--- src/rtl/bitcount_scheduler.sv ---
// bitcount_scheduler: round-robin arbiter in front of one shared
// shift-and-count popcount datapath. The winning requester's word is
// captured on its grant edge, shifted right one bit per cycle while the
// set bits are counted, and the count is returned tagged with the
// requester index.
//
// Handshake: a result transfers on any rising clk edge where
// result_valid && result_ready are both high; result_valid, result and
// result_id stay stable from the cycle result_valid rises until that edge,
// and result_ready may be driven freely (it has no effect on other outputs).
module bitcount_scheduler #(
  parameter int N_REQ   = 4,
  parameter int WIDTH_A = 8,
  parameter int WIDTH_B = 4,
  localparam int ID_W   = $clog2(N_REQ)
) (
  input  logic                       clk,
  input  logic                       reset,
  input  logic [N_REQ-1:0]           req,
  input  logic [N_REQ*WIDTH_A-1:0]   data,
  output logic [N_REQ-1:0]           gnt,
  output logic                       busy,
  output logic                       result_valid,
  output logic [WIDTH_B-1:0]         result,
  output logic [ID_W-1:0]            result_id,
  input  logic                       result_ready,
  output logic [1:0]                 state_dbg
);

  typedef enum logic [1:0] {
    IDLE  = 2'd0,
    COUNT = 2'd1,
    DONE  = 2'd2
  } state_t;

  localparam logic [ID_W:0] N_REQ_W = (ID_W+1)'(N_REQ);

  state_t              state_q, state_d;
  logic [ID_W-1:0]     rr_ptr_q;
  logic [ID_W-1:0]     id_q;
  logic [WIDTH_A-1:0]  a_q;
  logic [WIDTH_B-1:0]  b_q;

  logic [N_REQ-1:0]    rot;
  logic                found;
  logic [ID_W:0]       off_sel;
  logic [ID_W:0]       win_sum;
  logic [ID_W-1:0]     winner;
  logic [ID_W:0]       ptr_sum;
  logic [ID_W-1:0]     next_ptr;

  // Round-robin pick: rotate req so rr_ptr sits at bit 0, take the lowest
  // set bit, then map the offset back to an absolute requester index.
  always_comb begin
    rot     = N_REQ'({req, req} >> rr_ptr_q);
    found   = 1'b0;
    off_sel = '0;
    for (int i = N_REQ-1; i >= 0; i--) begin
      if (rot[i]) begin
        found   = 1'b1;
        off_sel = (ID_W+1)'(i);
      end
    end
    win_sum = {1'b0, rr_ptr_q} + off_sel;
    if (win_sum >= N_REQ_W) win_sum = win_sum - N_REQ_W;
    winner  = win_sum[ID_W-1:0];
    ptr_sum = {1'b0, winner} + (ID_W+1)'(1);
    if (ptr_sum == N_REQ_W) ptr_sum = '0;
    next_ptr = ptr_sum[ID_W-1:0];
  end

  // State register.
  always_ff @(posedge clk or negedge reset) begin
    if (!reset) state_q <= IDLE;
    else        state_q <= state_d;
  end

  // Next-state logic and handshake outputs. gnt is held off while reset is
  // asserted so an aborted job cannot be re-granted before release.
  always_comb begin
    state_d      = state_q;
    gnt          = '0;
    busy         = (state_q != IDLE);
    result_valid = 1'b0;
    case (state_q)
      IDLE: begin
        if (found && reset) begin
          gnt[winner] = 1'b1;
          state_d     = COUNT;
        end
      end
      COUNT: begin
        if (a_q == '0) state_d = DONE;
      end
      DONE: begin
        result_valid = 1'b1;
        if (result_ready) state_d = IDLE;
      end
      default: state_d = IDLE;
    endcase
  end

  // Datapath: capture on grant, shift/accumulate while bits remain; A and B
  // hold in DONE so result stays stable under backpressure.
  always_ff @(posedge clk or negedge reset) begin
    if (!reset) begin
      rr_ptr_q <= '0;
      id_q     <= '0;
      a_q      <= '0;
      b_q      <= '0;
    end else begin
      case (state_q)
        IDLE: begin
          if (found) begin
            a_q      <= data[winner*WIDTH_A +: WIDTH_A];
            b_q      <= '0;
            id_q     <= winner;
            rr_ptr_q <= next_ptr;
          end
        end
        COUNT: begin
          if (a_q != '0) begin
            a_q <= a_q >> 1;
            b_q <= b_q + WIDTH_B'(a_q[0]);
          end
        end
        default: ;
      endcase
    end
  end

  assign result    = b_q;
  assign result_id = id_q;
  assign state_dbg = state_q;

endmodule

--- config.mk ---
export PLATFORM = ihp-sg13g2
export DESIGN_NAME = bitcount_scheduler
export DESIGN_NICKNAME = d
export VERILOG_FILES = /design/src/rtl/bitcount_scheduler.sv
export SDC_FILE = /design/constraint.sdc
export NUM_CORES = 1
export LEC_CHECK = 0
export BUFFER_PORTS_ARGS = -buffer_cell sg13g2_buf_2
export CAP_MARGIN = 20
export CORE_UTILIZATION = 57
export CTS_BUF_LIST = sg13g2_buf_4 sg13g2_buf_8 sg13g2_buf_16
export DETAILED_ROUTE_END_ITERATION = 16
export PLACE_DENSITY_LB_ADDON = 0.05
export REMOVE_ABC_BUFFERS = 1
export SETUP_SLACK_MARGIN = 0.15
export SYNTH_ARGS = -nofsm -noshare
export SYNTH_HDL_FRONTEND = slang
export SYNTH_SLANG_ARGS = --single-unit
export TNS_END_PERCENT = 20
--- constraint.sdc ---
create_clock -name clk -period 2.9 [get_ports clk]
set_input_delay 0.435 -clock clk [delete_from_list [all_inputs] [get_ports clk]]
set_output_delay 0.435 -clock clk [all_outputs]
set_load 0.05 [all_outputs]
# Word level (Yosys, flattened, before mapping)

Cells that the tools add are included.

Add/sub/neg operators: 4
Magnitude comparators: 3
Eq/ne operators: 8
Shifts and indexed selects: 2
Multiplexer cells: 25
Reductions and logical operators: 10

Operators with widths:

| kind                                                                          | count |
|---|---|
| 32-bit by 6-bit variable part select with 8-bit output                        | 1 |
| 4-bit 2-to-1 mux                                                              | 4 |
| 8-bit 2-to-1 mux                                                              | 2 |
| 8-bit one-hot mux with 2 select lines                                         | 1 |
| 2-bit 2-to-1 mux                                                              | 6 |
| 2-bit != test (second input constant)                                         | 5 |
| 3-bit 2-to-1 mux                                                              | 3 |
| 8-bit zero test                                                               | 1 |
| 4-bit one-hot mux with 2 select lines                                         | 1 |
| 8-bit nonzero test                                                            | 1 |
| 8-bit by 2-bit >> shifter with 4-bit output                                   | 1 |
| 1-bit 2-to-1 mux                                                              | 6 |
| 2-bit one-hot mux with 3 select lines                                         | 1 |
| 3-bit AND reduction                                                           | 2 |
| 4-bit by 1-bit adder with 4-bit output                                        | 1 |
| 2-bit nonzero test                                                            | 2 |
| 2-bit by 1-bit adder with 3-bit output (second input constant)                | 1 |
| 2-bit by 3-bit adder with 3-bit output                                        | 1 |
| 3-bit == test (second input constant)                                         | 1 |
| 3-bit >= comparator (second input constant)                                   | 1 |
| 2-bit by 3-bit less-than comparator with 1-bit output (second input constant) | 1 |
| 1-bit demux with 2-bit select                                                 | 1 |
| 2-bit by 1-bit == test with 1-bit output (second input constant)              | 1 |
| 2-bit == test (second input constant)                                         | 1 |
| other kinds (5)                                                               | 6 |

Register bits after elaboration: 18
Input port bits: 39
Output and inout port bits: 14
Word-level logic and storage cells: 57

# Longest topological paths before layout

Gate-level depths: netlist of run 1.

Depth after elaboration: 14
Gate-level depth with buffers: 8
Gate-level depth less buffers: 6

# Worst setup path before layout of run 1

No wires, ideal clock.

Path kind: register to output
Start: register state_q[0] (netlist: state_dbg[0])
End: output port gnt[3]
Arrival time: 1.517 ns
Required time: 2.465 ns
Path slack: 0.948 ns
Cell stages (with the launch flop): 6
Cell sequence: dfrbpq_1 > buf_4 > or2_1 > nor2_2 > nand2_1 > nor3_1

Longest elaborated chain between the ends: 2

RTL lines:

| what                     | line | RTL |
|---|---|---|
| start: declaration       | 38   | `state_t state_q, state_d;` |
| start signal: assignment | 75   | `else state_q <= state_d;` |
| 2-bit zero test          | 85   | `case (state_q)` |
| 4-bit 2-to-1 mux         | 85   |  |
| end: declaration         | 21   | `output logic [N_REQ-1:0] gnt,` |

No other way between the ends.

# Final worst setup path of run 1

Start: register rr_ptr_q[1]
End: output port gnt[3]

Longest elaborated chain between the ends: 14
Elaborated cells on any way between the ends: 21
Classes of those cells: add/sub: 2; order compare: 3; shift: 1; mux: 13; reduce/logical: 2

RTL lines:

| what                                                                                                                                                 | line | RTL |
|---|---|---|
| start: declaration                                                                                                                                   | 39   | `logic [ID_W-1:0] rr_ptr_q;` |
| start signal: assignment                                                                                                                             | 118  | `rr_ptr_q <= next_ptr;` |
| 8-bit by 2-bit >> shifter with 4-bit output                                                                                                          | 55   | `rot = N_REQ'({req, req} >> rr_ptr_q);` |
| 2-bit 2-to-1 mux                                                                                                                                     | 59   | `if (rot[i]) begin` |
| 3-bit 2-to-1 mux (3 in a row)                                                                                                                        | 59   |  |
| 2-bit by 3-bit adder with 3-bit output                                                                                                               | 64   | `win_sum = {1'b0, rr_ptr_q} + off_sel;` |
| 3-bit >= comparator / 2-bit by 1-bit subtractor with 2-bit output (equally long branches)                                                            | 65   | `if (win_sum >= N_REQ_W) win_sum = win_sum - N_REQ_W;` |
| 2-bit 2-to-1 mux                                                                                                                                     | 65   |  |
| 2-bit by 3-bit less-than comparator with 1-bit output (not written as such) / 2-bit by 1-bit >= comparator with 1-bit output (equally long branches) | 88   | `gnt[winner] = 1'b1;` |
| 1-bit logical AND (not written as such)                                                                                                              | 88   |  |
| 1-bit 2-to-1 mux (not written as such)                                                                                                               | 88   |  |
| 1-bit demux with 2-bit select                                                                                                                        | 88   |  |
| 4-bit 2-to-1 mux *                                                                                                                                   | 87   | `if (found && reset) begin` |
| 4-bit 2-to-1 mux *                                                                                                                                   | 85   |  |

Mark *: on every way between the ends. The rest lies on a longest branch, timed or not.

==> impl_metrics.toml, run 1 <==
[worst_setup_path]
end_kind = "output pin"
critical_path_peak_fanout = 6
required_ps = 2470
data_arrival_time_of_the_worst_path_ps = 1500
critical_path_class = "reg -> out"
crit_path_start_kind = "register"

[pwr]
cellLeakagePower_uw = 0.09062
ir_drop_uv = 4457
p_per_area_nw_per_um2 = 395.2
total_power_uw = 1265

[route]
drt_pre_antenna_iters = 4
avgViaCountPerCell = 6.361
drt_iter0_drc = 117
drt-total-wl_mm = 6.418
route.vias.total = 1673
drc_errors = 0
wl_per_cell_microns = 24.40
antenna_violating_nets_post_route = 0

[cts]
root_buffer = "sg13g2_buf_4"
cts.sink_count = 18
htreeDepth = 2
cts_made_buffers = 5
cts.repair_timing.setup_buffer_count = 0
post_cts_resize_count = 0
worstSkewPairLatency_ps = 190
post_cts_hold_buffer_count = 0
path_clk_slew_ps = 40
cts-root-to-sink-buffers = 2
tritoncts_clock_tree = "done"

[synthesis]
warnings_from_yosys = 1
synth.ff_latch_count = 18
ys_seq_area_frac = 0.3251
synth_area_sq_um = 2713
syn_avg_cell_area_sq_um = 13.63
ys_types = 34
syn_inst = 199

[global_routing]
grtUsagemetal2 = 0.2024
via_count_of_the_first_global_routing_pass = 1730
metal3_capacity_usage_during_global_routing = 0.1407
busiest_metal_layer_after_global_routing = "Metal2"
grt_max_degree = 9
groute.layer.metal4.usage = 0.007214
grt_pass1_wl_mm = 10.30
gr-usage-all-layers = 0.08548
global_route.overflow_total = 0
antenna_found_initial = 0

[sta]
accumulated_negative_setup_slack_ps = 0
timing_max_transition_violations_final = 0
worst-slew-pin-transition_ps = 249.2
setup_viol = 0
final.period_utilization = 0.6675
final_hold_viols = 0
fmaxAchievable_mhz = 516.6
clock_skew_ps = 3.565
fanout_violations = 0
finalWorstPathRequiredPeriod_ps = 1936
slew_headroom = 0.9006
rsz0062_at_grt = "no"

[place]
gp_routability_congestion = 0.5723
buffer_ports.inserted = 52
detailed_place_hpwl_mm = 5.389

[floorplan]
std_cell_rows = 17
top_level_ports = 53
tap-cell-count = 0
fp.dieArea_sq_um = 10810
fp.coreArea_sq_um = 4411
initial_utilization = 0.6150
overall_die_height_microns = 104.0
width_of_the_die_microns = 104.0

[layout]
layout_common_cells = "sg13g2_buf_2, sg13g2_nor2_1, sg13g2_o21ai_1, sg13g2_dfrbpq_1, sg13g2_buf_1"
antenna-diode-count = 0
drive_above_1_share = 0.2433
layout_commonest_cell = "sg13g2_buf_2"
layout-area-overhead-vs-synth_pct = 18.06
num-nets-final = 302

[status]
outcome = "complete, no violations"

[run]
drv.max_cap_violation_count = 0

[min_path]
min-delay-path-class = "reg -> reg"
[per-layer routing]
layer	up-vias	routed length (microns)
Metal1	853	-
Metal4	0	315
Metal5	-	0
Metal3	61	3013
Metal2	759	3089
[registers in the layout, summed over array words and instances (netlist names)]
name	cells
rr_ptr_q	2
result	4
a_q	8
state_dbg	2
result_id	2
[worst max-delay path, stage by stage, from the launching register on]
cell,delay (ps)
sg13g2_dfrbpq_1,230
sg13g2_buf_1,150
sg13g2_buf_1,150
sg13g2_nand2_1,80
sg13g2_a22oi_1,110
sg13g2_or2_1,150
sg13g2_nand2_1,150
sg13g2_nor3_1,130
sg13g2_buf_2,170
[metrics by stage]
stage	util	hold slack, ps	worst slack (ps)	area [sq um]	instances
floorplan	-	295.7	976.4	2531	188
global placement	0.7071	284.2	1079	3119	256
detailed placement	0.7071	288.3	994.9	3119	256
CTS	0.7260	298.9	968.3	3202	263
global route	0.7260	335.4	801.2	3202	263
finish	0.7260	295.9	964.2	3202	263
[cell type report]
class                           count  area [sq um]
Sequential cell                    18         881.8
Multi-Input combinational cell    162          1606
Clock inverter                      2         10.89
Clock buffer                        5         72.58
Fill cell                         240          1208
Timing Repair Buffer               68         587.9
Inverter                            8         43.55
[path summary, 6_finish.rpt]
kind | startpoint | to | slack (ps) | cells past startpoint
worst min-delay path | result_id[0] | result_id[0] | 300 | 2
worst max-delay path | rr_ptr_q[1] | gnt[3] | 960 | 8
worst min register to register | result_id[0] | result_id[0] | 300 | 2
max in group asynchronous | reset | a_q[1] | 2130 | 2
min in group asynchronous | reset | a_q[6] | 490 | 1
worst max register to register | rr_ptr_q[1] | a_q[6] | 1330 | 9
[power by group]
part | switching [uW] | internal [uW] | total [uW]
combinational | 361 | 230 | 591
clock | 56.7 | 65.3 | 122
sequential | 64.5 | 488 | 552
total | 482 | 783 | 1270
[cells in the mapped netlist, drive strengths merged]
cell | count | area, sq um
and3 | 3 | 38.10
nand4 | 4 | 43.55
nor3 | 4 | 36.29
nand2b | 9 | 81.65
nor2b | 8 | 72.58
a221oi | 7 | 101.6
or3 | 4 | 50.80
and2 | 4 | 39.92
nand3 | 15 | 136.1
dfrbpq | 18 | 881.8
a21o | 3 | 38.10
nand2 | 16 | 119.8
or2 | 6 | 54.43
mux2 | 2 | 36.29
buf | 11 | 181.4
a22oi | 7 | 75.94
nand3b | 4 | 50.80
o21ai | 19 | 172.4
and4 | 3 | 43.55
xor2 | 3 | 43.55
xnor2 | 1 | 14.52
nor4 | 3 | 43.55
a21oi | 16 | 156.0
nor2 | 21 | 156.0
inv | 8 | 43.55
[kinds of logic (layout without fill, tap and decap cells)]
group                  count (synthesis)  count (layout)  share of synthesized area
AO/OA/AOI/OAI                         52              52                     0.2006
AND/OR/NAND/NOR                      104             104                     0.3566
XOR/XNOR                               4               4                    0.02141
multiplexers                           2               2                    0.01338
flip-flops                            18              18                     0.3251
buffers and inverters                 19              83                    0.08295
(Power assumes the default switching activity.)
==> run 2: changes to the inputs <==
Settings changed: ABC_AREA set to 1, CORE_UTILIZATION 57 to 53.
Clock period 2.9 ns to 2 ns, I/O delays scaled along.
==> impl_metrics.toml, run 2 <==
[worst_setup_path]
r2r-start = "rr_ptr_q[0]"
critical_path.cell_chain = "inv_4 -> nand2_2 -> nand2_2 -> nand2_1 -> nand2_2 -> nor2_2 -> nand3_1 -> nand2_1 -> nand2_1 -> nand2_2 -> inv_4 -> nor3_1 -> buf_4"
critical_path_peak_fanout = 6
critical_path.max_stage_delay_ps = 240
crit_slowest_cell = "sg13g2_dfrbpq_2"
r2r_end = "a_q[1]"
end_kind = "output pin"
timing.critical_path.buf_inv = 3
data_arrival_time_of_the_worst_path_ps = 1440
required_ps = 1700
worst_path_most_repeated_cell = "sg13g2_nand2_2"
regToRegSetupSlack_ps = 280
ff2ff_path_depth = 20
timing.critical_path.max_delay_family = "simple AND/OR/NAND/NOR gates"
crit_path_start_kind = "register"
critical_path_class = "reg -> out"

[sta]
worst-slew-pin-transition_ps = 226.4
rsz0062_at_grt = "yes"
slew_headroom = 0.9097
timing_max_transition_violations_final = 0
clock_skew_ps = 4.769
fanout_violations = 0
finalWorstPathRequiredPeriod_ps = 1737
fin_hold_ws_ps = 307.3
final_hold_viols = 0
setup_viol = 0
fmaxAchievable_mhz = 575.5
final.period_utilization = 0.8687

[floorplan]
std_cell_rows = 18
overall_die_height_microns = 106.1
width_of_the_die_microns = 106.1
fp.coreArea_sq_um = 4801
tap-cell-count = 0
fp.dieArea_sq_um = 11260
top_level_ports = 53
initial_utilization = 0.5586

[run]
drv.max_cap_violation_count = 0

[min_path]
timing.hold.worst_path_depth = 3
min-delay-path-class = "in -> reg"
hold_start = "result_ready"
hold_end = "state_dbg[1]"

[layout]
most_flop_heavy_register = "a_q"
multiInputGateArea_sq_um = 1513
num-nets-final = 347
layout_commonest_cell = "sg13g2_nand2_1"
layout_common_cells = "sg13g2_nand2_1, sg13g2_buf_2, sg13g2_nand3_1, sg13g2_inv_1, sg13g2_buf_1"
number_of_flip_flops_under_the_largest_register_name = 8
regArea_sq_um = 885.4
final.fill_count = 276
layout-area-overhead-vs-synth_pct = 23.75
antenna-diode-count = 0
drive_above_1_share = 0.2662

[place]
gp_routability_congestion = 0.5492
buffer_ports.inserted = 52
detailed_place_hpwl_mm = 4.763

[synthesis]
syn_avg_cell_area_sq_um = 11.51
synth_top_cell_area_share = 0.3288
warnings_from_yosys = 1
ys_types = 25
synth.ff_latch_count = 18
syn_inst = 233
synth_area_sq_um = 2682
netlist_top_cells_count = "sg13g2_nand2_1, sg13g2_nand3_1, sg13g2_inv_1, sg13g2_dfrbpq_1, sg13g2_nand2_2"
synthFlopType = "sg13g2_dfrbpq_1"
synthDominantAreaCellType = "sg13g2_dfrbpq_1"
synth.most_common_cell = "sg13g2_nand2_1"
synthTopCellsByArea = "sg13g2_dfrbpq_1, sg13g2_nand2_1, sg13g2_nand3_1"
ys_seq_area_frac = 0.3288

[global_routing]
grt_pass1_wl_mm = 8.928
metal3_capacity_usage_during_global_routing = 0.1039
via_count_of_the_first_global_routing_pass = 1523
global_route.overflow_total = 0
gr-usage-all-layers = 0.07242
grtUsagemetal2 = 0.1977
antenna_found_initial = 0
grt_max_degree = 9
groute.layer.metal4.usage = 0
busiest_metal_layer_after_global_routing = "Metal2"

[route]
metal3RoutedLength_mm = 2.322
drt_iter0_drc = 104
route.vias.total = 1573
antenna_violating_nets_post_route = 0
metal4_wirelength_microns = 36
avgViaCountPerCell = 5.107
wl_per_cell_microns = 18.80
wirelength_metal2_mm = 3.430
drt-total-wl_mm = 5.789
drc_errors = 0
drt_pre_antenna_iters = 4

[cts]
cts.sink_count = 18
worstSkewPairLatency_ps = 190
htreeDepth = 2
path_clk_slew_ps = 40
cts-root-to-sink-buffers = 2
tritoncts_clock_tree = "done"
cts_made_buffers = 5
root_buffer = "sg13g2_buf_4"

[status]
outcome = "complete, no violations"
[run 2: worst max-delay path by stage]
stage / start / endpoint / slack [ps] / cells after the start
after floorplan: req[0] / gnt[0] / -0.5 / 10
after global placement: req[2] / a_q[1] / 370 / 16
after detailed placement: req[0] / a_q[1] / 310 / 16
after CTS: rr_ptr_q[0] / gnt[0] / 190 / 13
after global routing: rr_ptr_q[0] / a_q[4] / 70 / 20
final: rr_ptr_q[0] / gnt[0] / 260 / 13
[run 2: tightest hold or removal path, stage by stage]
cell and delay, ps:
sg13g2_buf_2 50, sg13g2_nand2b_1 60, sg13g2_a21oi_1 50
[run 2: repair_timing]
item | in CTS | in global routing
hold buffers | 0 | 0
gates resized for setup | 0 | 4
setup endpoints to repair | 0 | 3
setup buffers | 0 | 6
[run 2: layout make-up]
type                            count  share of cell area
Inverter                           30             0.05631
Clock inverter                      2            0.003280
Timing Repair Buffer               75              0.1957
Clock buffer                        5             0.02187
Multi-Input combinational cell    178              0.4560
Sequential cell                    18              0.2668
[run 2: cells by family (layout without fill, tap and decap cells)]
kind of cell	after synthesis	after routing	synth area share
flip-flops	18	18	0.3288
buffers and inverters	37	112	0.1069
AND/OR/NAND/NOR	159	159	0.4939
XOR/XNOR	1	1	0.005413
AO/OA/AOI/OAI	18	18	0.06494
[run 2: stage by stage]
step | cell area, sq um | std cells | util | setup TNS [ps] | worst slack [ps]
after floorplan | 2582 | 226 | - | -0.5326 | -0.5326
after global placement | 3177 | 295 | 0.6618 | 0 | 373.9
after detailed placement | 3177 | 295 | 0.6618 | 0 | 308.4
after CTS | 3260 | 302 | 0.6791 | 0 | 190.9
after global routing | 3319 | 308 | 0.6912 | 0 | 74.82
final | 3319 | 308 | 0.6912 | 0 | 262.5
[run 2: layer usage]
layer / vias to the layer above / part of all wire
Metal1: 901 / -
Metal2: 658 / 0.59
Metal3: 14 / 0.40
Metal4: 0 / 0.0062
Metal5: - / 0
Power of run 2 is not shown: default switching activity piles up to over one toggle a cycle in this logic, so the estimate is an artifact.
